File: src/rtl/elelock_pkg.sv
// Shared types and helpers for the multi-digit electronic lock.
package elelock_pkg;

    typedef enum logic [1:0] {
        ST_LOCKED  = 2'd0,
        ST_CHECK   = 2'd1,
        ST_OPEN    = 2'd2,
        ST_LOCKOUT = 2'd3
    } state_e;

    localparam logic [3:0] KEY_NONE = 4'hF;

    // One-hot keypad to digit; anything not exactly one-hot maps to KEY_NONE.
    function automatic logic [3:0] keyenc(input logic [9:0] k);
        logic [3:0] r;
        logic [3:0] n;
        r = KEY_NONE;
        n = 4'd0;
        for (int i = 0; i < 10; i++) begin
            if (k[i]) begin
                r = 4'(i);
                n = n + 4'd1;
            end
        end
        if (n != 4'd1) begin
            r = KEY_NONE;
        end
        return r;
    endfunction

endpackage

File: src/rtl/elelock_multi_tenkey_press.sv
// Keypad edge detector: one press per release-to-one-hot transition.
import elelock_pkg::*;

module tenkey_press (
    input  logic       clk,
    input  logic       rst_n,
    input  logic [9:0] tenkey,
    output logic       press_valid,
    output logic [3:0] press_digit
);

    logic [9:0] prev_q;
    logic       armed_q;

    // armed_q blocks a key that was already held through reset until it is released.
    always_ff @(posedge clk) begin
        if (!rst_n) begin
            prev_q  <= '0;
            armed_q <= (tenkey == 10'd0);
        end else begin
            prev_q <= tenkey;
            if (tenkey == 10'd0) begin
                armed_q <= 1'b1;
            end
        end
    end

    assign press_digit = keyenc(tenkey);
    assign press_valid = armed_q && (prev_q == 10'd0) && (press_digit != KEY_NONE);

endmodule

File: src/rtl/elelock_multi.sv
// Multi-digit code lock with failed-attempt counter, timed lockout and idle discard.
import elelock_pkg::*;

module elelock_multi #(
    parameter int                DIGITS         = 4,
    parameter logic [DIGITS*4-1:0] SECRET       = 16'h1234,
    parameter int                MAX_FAIL       = 3,
    parameter logic [15:0]       LOCKOUT_CYCLES = 16'd1000,
    parameter logic [15:0]       IDLE_TIMEOUT   = 16'd5000
) (
    input  logic       clk,
    input  logic       rst_n,
    input  logic [9:0] tenkey,
    input  logic       close,
    output logic       lock,
    output logic       alarm,
    output logic [3:0] fail_cnt,
    output logic [3:0] digit_cnt
);

    localparam int         W       = DIGITS * 4;
    localparam logic [3:0] DIGITS_C = 4'(DIGITS);
    localparam logic [3:0] MAXF_C   = 4'(MAX_FAIL);

    state_e         state_q, state_d;
    logic [W-1:0]   entry_q, entry_d, entry_shift;
    logic [3:0]     cnt_q, cnt_d;
    logic [3:0]     fail_q, fail_d, fail_inc;
    logic [15:0]    timer_q, timer_d;
    logic           press_valid;
    logic [3:0]     press_digit;

    tenkey_press u_press (
        .clk         (clk),
        .rst_n       (rst_n),
        .tenkey      (tenkey),
        .press_valid (press_valid),
        .press_digit (press_digit)
    );

    if (DIGITS > 1) begin : g_shift
        assign entry_shift = {entry_q[W-5:0], press_digit};
    end else begin : g_single
        assign entry_shift = press_digit;
    end

    always_ff @(posedge clk) begin
        if (!rst_n) begin
            state_q <= ST_LOCKED;
            entry_q <= '0;
            cnt_q   <= '0;
            fail_q  <= '0;
            timer_q <= '0;
        end else begin
            state_q <= state_d;
            entry_q <= entry_d;
            cnt_q   <= cnt_d;
            fail_q  <= fail_d;
            timer_q <= timer_d;
        end
    end

    // The single timer serves the idle timeout in LOCKED and the lockout countdown.
    always_comb begin
        state_d  = state_q;
        entry_d  = entry_q;
        cnt_d    = cnt_q;
        fail_d   = fail_q;
        timer_d  = timer_q;
        fail_inc = (fail_q < MAXF_C) ? fail_q + 4'd1 : fail_q;
        case (state_q)
            ST_LOCKED: begin
                if (close) begin
                    entry_d = '0;
                    cnt_d   = '0;
                    timer_d = '0;
                end else if (press_valid) begin
                    entry_d = entry_shift;
                    cnt_d   = cnt_q + 4'd1;
                    if (cnt_q + 4'd1 == DIGITS_C) begin
                        state_d = ST_CHECK;
                        timer_d = '0;
                    end else begin
                        timer_d = IDLE_TIMEOUT;
                    end
                end else if (cnt_q != 4'd0) begin
                    if (timer_q <= 16'd1) begin
                        entry_d = '0;
                        cnt_d   = '0;
                        timer_d = '0;
                    end else begin
                        timer_d = timer_q - 16'd1;
                    end
                end
            end
            ST_CHECK: begin
                entry_d = '0;
                cnt_d   = '0;
                if (entry_q == SECRET) begin
                    state_d = ST_OPEN;
                    fail_d  = '0;
                end else begin
                    fail_d = fail_inc;
                    if (fail_inc == MAXF_C) begin
                        state_d = ST_LOCKOUT;
                        timer_d = LOCKOUT_CYCLES;
                    end else begin
                        state_d = ST_LOCKED;
                    end
                end
            end
            ST_OPEN: begin
                if (close) begin
                    state_d = ST_LOCKED;
                end
            end
            ST_LOCKOUT: begin
                if (timer_q <= 16'd1) begin
                    state_d = ST_LOCKED;
                    fail_d  = '0;
                    timer_d = '0;
                end else begin
                    timer_d = timer_q - 16'd1;
                end
            end
            default: begin
                state_d = ST_LOCKED;
            end
        endcase
    end

    assign lock      = (state_q != ST_OPEN);
    assign alarm     = (state_q == ST_LOCKOUT);
    assign fail_cnt  = fail_q;
    assign digit_cnt = cnt_q;

endmodule

File: config.mk
export PLATFORM = asap7
export DESIGN_NAME = elelock_multi
export DESIGN_NICKNAME = d
export VERILOG_FILES = /design/src/rtl/elelock_pkg.sv /design/src/rtl/elelock_multi_tenkey_press.sv /design/src/rtl/elelock_multi.sv
export SDC_FILE = /design/constraint.sdc
export NUM_CORES = 1
export LEC_CHECK = 0
export ABC_CLOCK_PERIOD_IN_PS = 1150
export BUFFER_PORTS_ARGS = -buffer_cell BUFx3_ASAP7_75t_R
export CAP_MARGIN = 20
export CORE_ASPECT_RATIO = 1.1
export CORE_MARGIN = 1
export CORE_UTILIZATION = 50
export CORNER = WC
export CTS_BUF_LIST = BUFx8_ASAP7_75t_R
export DETAILED_ROUTE_END_ITERATION = 7
export PLACE_DENSITY = 0.73
export SETUP_SLACK_MARGIN = 20.0
export SLEW_MARGIN = 0
export SYNTH_ARGS = -nofsm -noshare
export SYNTH_HDL_FRONTEND = slang
export SYNTH_HIERARCHICAL = 1
export SYNTH_MINIMUM_KEEP_SIZE = 0
export SYNTH_SLANG_ARGS = --single-unit
File: constraint.sdc
# times in ps, capacitances in fF
create_clock -name clk -period 1150 [get_ports clk]
set_input_delay 57.5 -clock clk [delete_from_list [all_inputs] [get_ports clk]]
set_output_delay 57.5 -clock clk [all_outputs]
set_load 1 [all_outputs]
# [Word level (Yosys, flattened, before mapping)]
# Cells that the tools add are included.
[classes] add_sub_neg=12 n_lt_le_gt_ge=2 n_eq_ne=19 mux=52 reduce_logical=13
[op_table] op="16-bit two-way mux" count=10
[op_table] op="4-bit two-way mux" count=26
[op_table] op="16-bit case mux with 3 select lines" count=1
[op_table] op="4-bit by 1-bit adder with 4-bit output, second input constant" count=10
[op_table] op="16-bit case mux with 2 select lines" count=1
[op_table] op="10-bit zero test" count=2
[op_table] op="16-bit by 13-bit equality test with 1-bit output, second input constant" count=1
[op_table] op="16-bit by 1-bit <= comparator with 1-bit output, second input constant" count=1
[op_table] op="4-bit case mux with 2 select lines" count=2
[op_table] op="16-bit by 1-bit subtractor with 16-bit output, second input constant" count=1
[op_table] op="2-bit two-way mux" count=7
[op_table] op="2-bit inequality test, second input constant" count=7
[op_table] op="13-bit two-way mux" count=1
[op_table] op="4-bit inequality test, second input constant" count=3
[op_table] op="2-bit case mux with 4 select lines" count=1
[op_table] op="5-bit AND reduction" count=1
[op_table] op="2-bit equality test, second input constant" count=2
[op_table] op="4-bit by 2-bit equality test with 1-bit output, second input constant" count=1
[op_table] op="4-bit by 3-bit equality test with 1-bit output, second input constant" count=1
[op_table] op="4-bit by 2-bit less-than comparator with 1-bit output, second input constant" count=1
[op_table] op="2-bit by 1-bit inequality test with 1-bit output, second input constant" count=2
[op_table] op="4-bit by 1-bit inequality test with 1-bit output, second input constant" count=1
[op_table] op="4-bit AND reduction" count=1
[op_table] op="2-bit nonzero test" count=2
[op_table] op="9 further kinds" count=12
[totals] regBits=53 input_bits=13 out_inout_bits=10 elab_cells=105

# [Depth between registers and ports, before layout]
# Gate-level depths: netlist of the first run.
[logic_depth] ltp_word=26 depth_mapped=16 depth_no_buf=14

# [By module]
# Netlist of the first run, hierarchy kept.
[modules_own_cells] module="elelock_multi" n_inst=1 cells_each=285 area_each_um2=35.429 seq_area_each_um2=12.247
[modules_own_cells] module="tenkey_press" n_inst=1 cells_each=79 area_each_um2=10.046 seq_area_each_um2=3.208

# [Worst setup path after synthesis of the first run]
# No wires, ideal clock.
[synth_path] path_type="in2reg" start="input port tenkey[3]" end="register timer_q[3]" setup_ps=27.3 arrival_time_ps=741.1 required_ps=1122.7 setup_slack_ps=381.6 path_stages=16 n_path_buf=2 path_cell_list="XNOR2x1 XNOR2x1 FAx1 NOR2x1 OA211x2 OR3x1 AND2x2 AND3x4 NOR2x1 AND4x1 OR3x1 AO21x2 BUFx6f AND3x1 AO32x1 BUFx3"
[synth_between] elab_chain_len=20 elab_cells_between_ends=29 classes_between="6 x add/sub; 3 x eq/ne; 18 x mux; 2 x reduce/logical"
[synth_lines] item="start, declared" line="elelock_multi.sv:13" rtl="input logic [9:0] tenkey,"
[synth_lines] item="4-bit two-way mux" line="elelock_pkg.sv:20" rtl="if (k[i]) begin"
[synth_lines] item="4-bit by 1-bit adder with 4-bit output" line="elelock_pkg.sv:22" rtl="n = n + 4'd1;"
[synth_lines] item="4-bit two-way mux" line="elelock_pkg.sv:20"
[synth_lines] item="4-bit by 1-bit adder with 4-bit output" line="elelock_pkg.sv:22"
[synth_lines] item="4-bit two-way mux" line="elelock_pkg.sv:20"
[synth_lines] item="4-bit by 1-bit adder with 4-bit output" line="elelock_pkg.sv:22"
[synth_lines] item="4-bit two-way mux" line="elelock_pkg.sv:20"
[synth_lines] item="4-bit by 1-bit adder with 4-bit output" line="elelock_pkg.sv:22"
[synth_lines] item="(+5 left out)"
[synth_lines] item="4-bit by 1-bit inequality test with 1-bit output" line="elelock_pkg.sv:25" rtl="if (n != 4'd1) begin"
[synth_lines] item="4-bit two-way mux (*)" line="elelock_pkg.sv:25"
[synth_lines] item="4-bit inequality test (*)" line="elelock_multi_tenkey_press.sv:29" rtl="assign press_valid = armed_q && (prev_q == 10'd0) && (press_digit != KEY_NONE);"
[synth_lines] item="1-bit logical AND (*)" line="elelock_multi_tenkey_press.sv:29"
[synth_lines] item="named net press_valid" line="elelock_multi.sv:30" rtl="logic press_valid;"
[synth_lines] item="16-bit two-way mux" line="elelock_multi.sv:77" rtl="end else if (press_valid) begin"
[synth_lines] item="16-bit two-way mux" line="elelock_multi.sv:73" rtl="if (close) begin"
[synth_lines] item="16-bit case mux with 3 select lines" line="elelock_multi.sv:71" rtl="case (state_q)"
[synth_lines] item="end signal, assigned" line="elelock_multi.sv:59" rtl="timer_q <= timer_d;"
[synth_lines] item="end, declared" line="elelock_multi.sv:29" rtl="logic [15:0] timer_q, timer_d;"
# The timed path passes the listed nets; every way through them passes the cells marked *.
# A chain may end at the register's enable or synchronous reset.

# [Final worst setup path of the first run]
[layout_path] start="input port tenkey[0]" end="register timer_q[6]"
[layout_between] elab_chain_len=26 elab_cells_between_ends=38 classes_between="9 x add/sub; 3 x eq/ne; 24 x mux; 2 x reduce/logical"
[layout_lines] item="1-bit two-way mux" line="elelock_pkg.sv:20"
[layout_lines] item="1-bit by 1-bit adder with 2-bit output" line="elelock_pkg.sv:22"
[layout_lines] item="4-bit two-way mux" line="elelock_pkg.sv:20"
[layout_lines] item="4-bit by 1-bit adder with 4-bit output" line="elelock_pkg.sv:22"
[layout_lines] item="4-bit two-way mux" line="elelock_pkg.sv:20"
[layout_lines] item="4-bit by 1-bit adder with 4-bit output" line="elelock_pkg.sv:22"
[layout_lines] item="4-bit two-way mux" line="elelock_pkg.sv:20"
[layout_lines] item="4-bit by 1-bit adder with 4-bit output" line="elelock_pkg.sv:22"
[layout_lines] item="(+11 left out)"
[layout_lines] item="4-bit by 1-bit inequality test with 1-bit output" line="elelock_pkg.sv:25"
[layout_lines] item="4-bit two-way mux (*)" line="elelock_pkg.sv:25"
[layout_lines] item="4-bit inequality test (*)" line="elelock_multi_tenkey_press.sv:29"
[layout_lines] item="1-bit logical AND (*)" line="elelock_multi_tenkey_press.sv:29"
[layout_lines] item="named net press_valid" line="elelock_multi.sv:30"
[layout_lines] item="16-bit two-way mux" line="elelock_multi.sv:77"
[layout_lines] item="16-bit two-way mux" line="elelock_multi.sv:73"
[layout_lines] item="16-bit case mux with 3 select lines" line="elelock_multi.sv:71"
# Marked as above.

==> results of run 1 <==
==> cell type report <==
type | instances | share of cell area [%]
Multi-Input combinational cell | 240 | 53.2
Sequential cell | 53 | 31.8
Tap cell | 72 | 4.32
Inverter | 46 | 4.29
Timing Repair Buffer | 22 | 3.96
Clock buffer | 6 | 2.16
Clock inverter | 2 | 0.330
==> through the flow <==
step	hold WS (ps)	util (%)	cell area, um2	std cells
2_1_floorplan	67.1	-	45.5	364
3_3_place_gp	81.4	54.1	47.4	433
3_5_place_dp	79.9	54.1	47.4	433
4_1_cts	17.3	55.5	48.6	441
5_1_grt	16.2	55.5	48.6	441
6_report	17.8	55.5	48.6	441
==> cells by family after synthesis <==
group / after synthesis / synth area share, %
flops: 53 / 34.0
xor+xnor: 8 / 2.92
simple gates: 142 / 30.6
fa+ha+maj: 3 / 1.03
buf+inv: 71 / 9.17
compound gates: 87 / 22.3
==> worst max-delay path: stages <==
cell	delay [ps]
BUFx3	30
XNOR2x1	40
XNOR2x1	43
FAx1	111
NOR2x1	32
OA211x2	58
OR3x1	48
AND2x2	43
AND3x4	48
NOR2x1	24
AND4x1	62
OR3x1	80
NAND2x1	71
AO32x1	61
==> Yosys cell counts, drive strengths merged <==
cell | count | share of area (%)
AO221 | 1 | 0.32
OAI22 | 11 | 3.5
BUF | 25 | 4.6
OA211 | 8 | 2.1
AND2 | 40 | 7.7
AO211 | 1 | 0.51
XNOR2 | 7 | 2.6
AND5 | 6 | 1.9
XOR2 | 1 | 0.35
AO31 | 1 | 0.51
AO21 | 27 | 5.2
OR4 | 6 | 1.3
AO32 | 16 | 4.1
FA | 1 | 0.45
NAND3 | 4 | 1.4
DFFHQN | 53 | 34
AOI211 | 3 | 1.2
AND4 | 18 | 4.1
OAI21 | 4 | 1.0
NOR2 | 15 | 3.0
OR3 | 13 | 2.6
NAND2 | 15 | 3.0
AO22 | 6 | 1.7
OA21 | 5 | 1.1
MAJ | 2 | 0.58
NOR3 | 2 | 0.71
OR2 | 7 | 1.4
INV | 46 | 4.6
AOI21 | 4 | 1.0
AND3 | 16 | 3.3
==> placed cells by master (no fill, tap or decap), types with 6 or more instances in the layout <==
cell | Yosys | layout
AND2x2 | 40 | 40
OR2x2 | 6 | 6
BUFx3 | 8 | 22
AO22x1 | 6 | 6
AND4x1 | 15 | 15
OA211x2 | 8 | 8
AO32x1 | 16 | 16
AND3x1 | 15 | 15
DFFHQNx1 | 53 | 53
OR3x1 | 12 | 12
BUFx8 | 0 | 6
INVx1 | 44 | 44
OR4x1 | 6 | 6
NAND2x1 | 14 | 14
OAI22x1 | 11 | 11
NOR2x1 | 14 | 14
AO21x1 | 26 | 26
==> state kept, by name, indices dropped and copies added, names as in the netlist <==
register / count
u_press/armed_q: 1
fail_cnt: 4
u_press/prev_q: 10
timer_q: 16
entry_q: 16
state_q: 2
digit_cnt: 4
==> worst paths after layout <==
kind                   startpoint                end  slack [ps]  cells past startpoint
hold / removal          tenkey[5]  u_press/prev_q[5]          18                      2
setup reg to reg  u_press/armed_q        timer_q[11]         547                     10
hold reg to reg       timer_q[15]        timer_q[15]          81                      1
setup / recovery        tenkey[0]         timer_q[6]         403                     14
==> where the power goes <==
part	switching, mW	internal, mW
Combinational	0.0579	0.0584
Sequential	0.00711	0.0543
Clock	0.0141	0.0145
Total	0.0791	0.127
==> metal layers <==
metal	track usage [%]	vias up
M3	16.4	120
M5	2.11	0
M4	1.78	17
M1	-	1278
M2	15.8	1684
M7	0	-
M6	0	0
==> results.txt, run 1 <==
outcome -> complete, no violations
max frequency -> 1340 MHz
Site Rows -> 36
Place WS -> 332 ps
Area growth, synth to finish -> 6.93%
Setup Viol. Count Final -> 0
RSZ-0062 raised after global routing -> no
crit end category -> flop
M3 WL -> 428 um
routed wl M4 -> 41 um
CTS root buffer -> BUFx8
wire per inst -> 1.80 um
P per Cell Area -> 4260 mW/mm2
TNS Setup -> 0 ps
CTS tree -> done
YS warnings -> 33
antenna viol nets, final -> 0
pin slew with the least headroom to its limit -> 222 ps
worst vdd ir -> 3.22 mV
Storage cell area -> 15.5 um2
Layout Skew -> 4.16 ps
Max Slew Vio Count -> 0
clock-pin transition on the worst setup and hold timing paths -> 29 ps
post-synthesis net count -> 378
Initial Utilization -> 51.9%
Vias -> 3,099
nets -> 382
GRT Resource Usage Total -> 7.50%
Synth Instances -> 364
area of the mapped netlist -> 45.5 um2
crit path kind -> in -> reg
Residual DRC -> 0
ant diodes -> 0
Routed Wire Length -> 795 um
Max-Cap Viols -> 0
hold crit path type -> in -> reg
number of global-route vias before repair -> 2,964
largest fanout on the critical path -> 12
I/O pins -> 23
Die Y -> 12.0 um
post-synth cell types -> 43
CTS Buf Count -> 5
clock sink count -> 53
full die area -> 133 um2
period utilisation layout -> 65.0%
# H-tree levels -> 2
register bit count reported by yosys -> 53
Die X -> 11.1 um
# fillers -> 487
total global routing overflow -> 0
fraction of layout cells with a size suffix above 1 -> 29.8%
CTS max path bufs -> 2
Pleak -> 603 nW
Arr. time, crit path -> 811 ps
total power -> 207 uW
sequential fraction of the synthesis area -> 34.0%
Crit path required time -> 1214 ps
area of the multi-input gates -> 25.9 um2
port buffer count -> 22
Slew headroom -> 30.7%
DRT iter0 DRCs -> 85
post-DP HPWL -> 601 um
setup ws final -> 403 ps
Vias/cell -> 7.03
CTS resizes -> 0
Post-Syn Area per Cell -> 0.125 um2
core area -> 87.7 um2
postcts setup bufs -> 0
Hold-fix buffers, CTS -> 0
first drt pass iteration count -> 4
GPL Wtd Cong -> 0.587
final hold vios -> 0
largest net degree at the start of global routing -> 54
Critical Path Start Type -> primary input
top sig layer -> M5
crit path time final -> 747 ps
first-pass GRT wire length -> 1.32 mm
clock latency at the later pin of the worst-skew pair -> 71 ps
wire length on M2 -> 305 um
No activity file was read; power rests on OpenSTA's default activity.
==> inputs of run 2 (changes only) <==
- ABC_AREA: unset -> 1
- ABC_CLOCK_PERIOD_IN_PS: 1150 -> 600
- PLACE_DENSITY: 0.73 -> 0.75
- clock period: 1150 -> 600 ps (I/O delays scaled with it)
==> results.txt, run 2 <==
wire per inst -> 1.45 um
Hold Crit Start -> rst_n
RSZ-0062 raised after global routing -> yes
clock-pin transition on the worst setup and hold timing paths -> 27 ps
Max-Cap Viols -> 0
Routed Wire Length -> 883 um
Pleak -> 815 nW
Critical Path Start Type -> primary input
biggest regs -> entry_q: 16 flops, timer_q: 16 flops, u_press/prev_q: 10 flops
flop2flop setup slack -> 126 ps
number of global-route vias before repair -> 3,638
P per Cell Area -> 8270 mW/mm2
Post-Syn Area per Cell -> 0.122 um2
full die area -> 157 um2
area of the multi-input gates -> 37.2 um2
top cell type's share of synthesized area -> 27.9%
design area -> 67.4 um2
Synth Instances -> 454
fraction of layout cells with a size suffix above 1 -> 38.6%
Residual DRC -> 0
core area -> 108 um2
crit path kind -> in -> reg
M3 WL -> 472 um
Vias/cell -> 5.89
Crit path required time -> 660 ps
register bit count reported by yosys -> 53
Placed Area -> 63.9 um2
port buffer count -> 22
antenna viol nets, final -> 0
period utilisation layout -> 99.6%
largest fanout on the critical path -> 11
CP Cell Sequence -> BUFx12f, XOR2x1, NOR2x1, NOR2x1, FAx1, XNOR2x2, AOI21x1, NOR2x1, NAND2x1, NOR3x1, NOR2x1, AND3x2, AO21x1, AOI21x1, BUFx6f, BUFx2, NAND3x2, AOI21x1
first drt pass iteration count -> 3
# H-tree levels -> 2
commonest non-fill, non-tap cells in the layout -> INVx1 (56), NAND2x1 (56), DFFHQNx1 (53)
outcome -> complete, no violations
worst vdd ir -> 5.48 mV
most frequent cell after synthesis -> NAND2x1
non-filler instance count after layout -> 609
post-DP HPWL -> 724 um
CTS root buffer -> BUFx8
clock latency at the later pin of the worst-skew pair -> 71 ps
ys async rst share -> 0%
crit path time final -> 598 ps
Arr. time, crit path -> 658 ps
routed wl M4 -> 35 um
most area-hungry cell type in the Yosys netlist -> DFFHQNx1
dpl cells -> 587
Setup Viol. Count Final -> 0
GRT Resource Usage Total -> 7.50%
sequential fraction of the synthesis area -> 27.9%
Crit. Startpoint -> tenkey[0]
Die X -> 12.0 um
CTS tree -> done
Most used DFF post-synth -> DFFHQNx1
critical path's slowest cell -> FAx1
hold crit path type -> in -> reg
Synth area leaders -> DFFHQNx1 (28%), NAND2x1 (12%), AOI21x1 (11%)
CTS Buf Count -> 5
most used cell, CP -> NOR2x1
first-pass GRT wire length -> 1.57 mm
GPL Wtd Cong -> 0.547
I/O pins -> 23
Die Y -> 13.0 um
wire length on M2 -> 353 um
DRT iter0 DRCs -> 99
reg2reg path depth -> 12
Site Rows -> 40
post-synth cell types -> 33
CTS max path bufs -> 2
Initial Utilization -> 51.4%
crit end category -> flop
hold path cells -> 2
post-synthesis net count -> 468
clock sink count -> 53
pin slew with the least headroom to its limit -> 216 ps
nets -> 542
Vias -> 3,590
max frequency -> 1670 MHz
reg2reg start -> u_press/armed_q
# fillers -> 554
Hold Worst Slack -> 6.44 ps
ant diodes -> 0
commonest cells in the netlist -> NAND2x1 (73), INVx1 (57), DFFHQNx1 (53)
Slew headroom -> 32.5%
Area growth, synth to finish -> 21.6%
YS warnings -> 33
final hold vios -> 0
Layout Skew -> 4.09 ps
largest net degree at the start of global routing -> 25
Storage cell area -> 15.5 um2
area of the mapped netlist -> 55.5 um2
Max Slew Vio Count -> 0
Worst path max stage delay -> 83 ps
total global routing overflow -> 0
[run 2: what timing repair did]
action,in CTS,in global routing
pin swaps,24,7
hold endpoints to repair,4,0
cloned,0,0
endpoints found under the setup margin,36,37
hold buffers,4,0
resized for setup,19,6
setup buffers,7,3
[run 2: per-stage QoR]
stage          setup WS (ps)  TNS, ps  util, %  total power [mW]
2_1_floorplan           -118    -3998        -             0.437
3_3_place_gp           -90.2    -2939     59.2             0.484
3_5_place_dp            -100    -3302     59.2             0.488
4_1_cts                -3.58    -22.1     62.0             0.557
5_1_grt                -27.1     -651     62.5             0.580
6_report                2.15        0     62.5             0.558
[run 2: path summary, 6_finish.rpt]
path	endpoint
setup / recovery	entry_q[13]
hold / removal	u_press/prev_q[9]
setup reg to reg	timer_q[4]
hold reg to reg	fail_cnt[2]
[run 2: report_power, final]
group | total (mW) | switching [mW] | internal, mW
Sequential | 0.123 | 0.0154 | 0.107
Combinational | 0.384 | 0.219 | 0.164
Clock | 0.0513 | 0.0274 | 0.0239
[run 2: logic make-up after synthesis]
family / Yosys count / share of synthesized area (%)
AOI/OAI and AO/OA: 99 / 20.3
xor gates and xnor gates: 11 / 3.31
adders and majority gates: 1 / 0.368
buffers and inverters: 82 / 10.2
DFF: 53 / 27.9
and+or+nand+nor: 208 / 38.0
[run 2: routing by layer]
metal,part of all wire (%),track usage (%)
M6,0,0
M5,2.4,1.88
M4,4.0,1.65
M3,53,16.4
M2,40,16.3
M7,0,0
[run 2: critical path: cells and delay by family]
kind                     cells  cell delay (ps)
AO/OA/AOI/OAI                4              102
XOR/XNOR                     2              114
buffers and inverters        3              104
AND/OR/NAND/NOR              8              222
adder cells (fa/ha/maj)      1               83
[run 2: layout make-up]
type | count | area share (%)
inverter | 64 | 4.35
sequential | 53 | 22.9
tap | 80 | 3.46
clock buffer | 5 | 1.30
clock inverter | 3 | 0.324
multi-input combinational | 319 | 55.2
timing repair buffer | 85 | 12.5
==> inputs of run 3 (changes only) <==
- CORE_ASPECT_RATIO: 1.1 -> unset
==> results.txt, run 3 (synthesis results as in run 2) <==
wire per inst -> 1.46 um
first-pass GRT wire length -> 1.54 mm
failing checks -> negative setup slack
Core Util, Final -> 63.7%
Arr. time, crit path -> 662 ps
Critical Path Start Type -> primary input
first drt pass iteration count -> 4
critical path's slowest cell -> FAx1
RSZ-0062 raised after global routing -> yes
Switching Fraction -> 45.8%
flop2flop setup slack -> 112 ps
largest net degree at the start of global routing -> 23
CP Cell Sequence -> BUFx12f, XOR2x1, NOR2x1, NOR2x1, FAx1, BUFx3, AOI21x1, OAI22x1, NOR2x1, NAND2x1, NOR3x1, NOR2x1, AND3x2, AO21x1, AOI21x1, BUFx6f, BUFx12f, NAND3x2, AOI21x1
r2r endpoint -> entry_q[11]
number of global-route vias before repair -> 3,630
logic gate share of total power -> 70.4%
GRT Resource Usage Total -> 7.52%
total global routing overflow -> 0
biggest regs -> entry_q: 16 flops, timer_q: 16 flops, u_press/prev_q: 10 flops
crit end category -> flop
setup ws final -> -16.5 ps
Vias -> 3,642
port buffer count -> 22
GPL Wtd Cong -> 0.521
Max Slew Vio Count -> 0
clock latency at the later pin of the worst-skew pair -> 71 ps
Worst path max stage delay -> 90 ps
# H-tree levels -> 2
wire length on M2 -> 354 um
Die X -> 12.5 um
Site Rows -> 38
clock sink count -> 53
commonest non-fill, non-tap cells in the layout -> INVx1 (55), NAND2x1 (53), DFFHQNx1 (53)
worst vdd ir -> 5.42 mV
Crit path required time -> 646 ps
final hold vios -> 0
CTS root buffer -> BUFx8
P per Cell Area -> 8590 mW/mm2
period utilisation layout -> 103%
Max-Cap Viols -> 0
most used cell, CP -> NOR2x1
M3 WL -> 471 um
CTS Buf Count -> 5
routed wl M4 -> 44 um
Setup Viol. Count Final -> 23
sequential power share -> 21.0%
Initial Utilization -> 51.6%
Psw -> 270 uW
post-DP HPWL -> 713 um
fraction of layout cells with a size suffix above 1 -> 39.5%
CP Capture Point -> entry_q[11]
Vias/cell -> 6.00
largest fanout on the critical path -> 6
Routed Wire Length -> 889 um
Worst path depth -> 19
antenna viol nets, final -> 0
crit path time final -> 617 ps
ant diodes -> 0
pin slew with the least headroom to its limit -> 199 ps
crit path kind -> in -> reg
CP top delay family -> simple AND/OR/NAND/NOR gates
max frequency -> 1620 MHz
Residual DRC -> 0
DRT iter0 DRCs -> 80
CTS tree -> done
reg2reg path depth -> 12
Slew headroom -> 37.9%
CTS max path bufs -> 2
reg2reg start -> u_press/armed_q
outcome -> finished with violations
Crit. Startpoint -> tenkey[0]
most common cell after layout, fill and taps aside -> INVx1
Area growth, synth to finish -> 23.4%
Die Y -> 12.5 um
crit path buf inv count -> 4
Pleak -> 843 nW
top sig layer -> M5
clock-pin transition on the worst setup and hold timing paths -> 28 ps
hold crit path type -> in -> reg
Layout Skew -> 3.82 ps
clock share of power -> 8.6%
core area -> 107 um2
Int Power -> 318 uW
nets -> 544
total power -> 588 uW
full die area -> 157 um2
I/O pins -> 23
==> run 3: changes by cell type in the layout (fill, tap and decap cells not counted), sizes merged <==
cell,before,now
BUF,90,92
==> run 3: repair_timing <==
item | in CTS | in global routing
endpoints found under the setup margin | 36 | 36
gates resized for setup | 36 | 3
cloned | 2 | 0
endpoints found under the hold margin | 4 | 0
setup buffers | 11 | 3
pin swaps | 26 | 14
hold buffers | 4 | 0
==> run 3: worst min path at each step <==
stage                    from           endpoint  depth (start not counted)
global placement    tenkey[9]  u_press/prev_q[9]                          2
global route            rst_n    u_press/armed_q                          2
CTS                     rst_n    u_press/armed_q                          2
finish                  rst_n    u_press/armed_q                          2
floorplan           tenkey[4]  u_press/prev_q[4]                          1
detailed placement  tenkey[9]  u_press/prev_q[9]                          2
==> run 3: power groups by stage <==
stage	combinational, mW	clock, mW	sequential [mW]
floorplan	0.313	0	0.124
global placement	0.357	0	0.126
detailed placement	0.361	0	0.126
CTS	0.413	0.0518	0.123
global route	0.433	0.0543	0.125
finish	0.414	0.0506	0.123
==> run 3: area by class of cell <==
cell class / count / area (um2)
fill: 575 / 39.0
multi-input combinational: 319 / 37.4
timing repair buffer: 87 / 9.39
clock inverter: 3 / 0.204
tap: 76 / 2.22
clock buffer: 5 / 0.875
inverter: 64 / 2.93
sequential: 53 / 15.5
==> run 3: worst reg2reg max path, stage by stage, from the launching register on <==
cell and delay, ps:
DFFHQNx1 76, INVx1 22, AND4x1 50, NAND3x1 21
NOR3x1 29, NOR2x1 23, AND3x2 35, AO21x1 37
AOI21x1 51, BUFx6f 55, BUFx12f 35, NAND3x2 12
AOI21x1 19
==> run 3: layer usage <==
| layer | GRT usage (%) | up-vias |
|---|---|---|
| M5 | 1.91 | 0 |
| M7 | 0 | - |
| M6 | 0 | 0 |
| M4 | 1.48 | 16 |
| M1 | - | 1553 |
| M3 | 16.4 | 105 |
| M2 | 16.5 | 1968 |
==> run 3: stage by stage <==
stage | hold WS, ps | setup TNS [ps] | cell area (um2) | setup WS [ps] | instances
floorplan | 39.6 | -3998 | 58.1 | -118 | 454
global placement | 68.6 | -3088 | 63.5 | -95.8 | 579
detailed placement | 69.6 | -3553 | 63.5 | -111 | 579
CTS | 6.23 | -197 | 68.1 | -13.1 | 604
global route | 5.90 | -1021 | 68.5 | -44.0 | 607
finish | 6.67 | -251 | 68.5 | -16.5 | 607
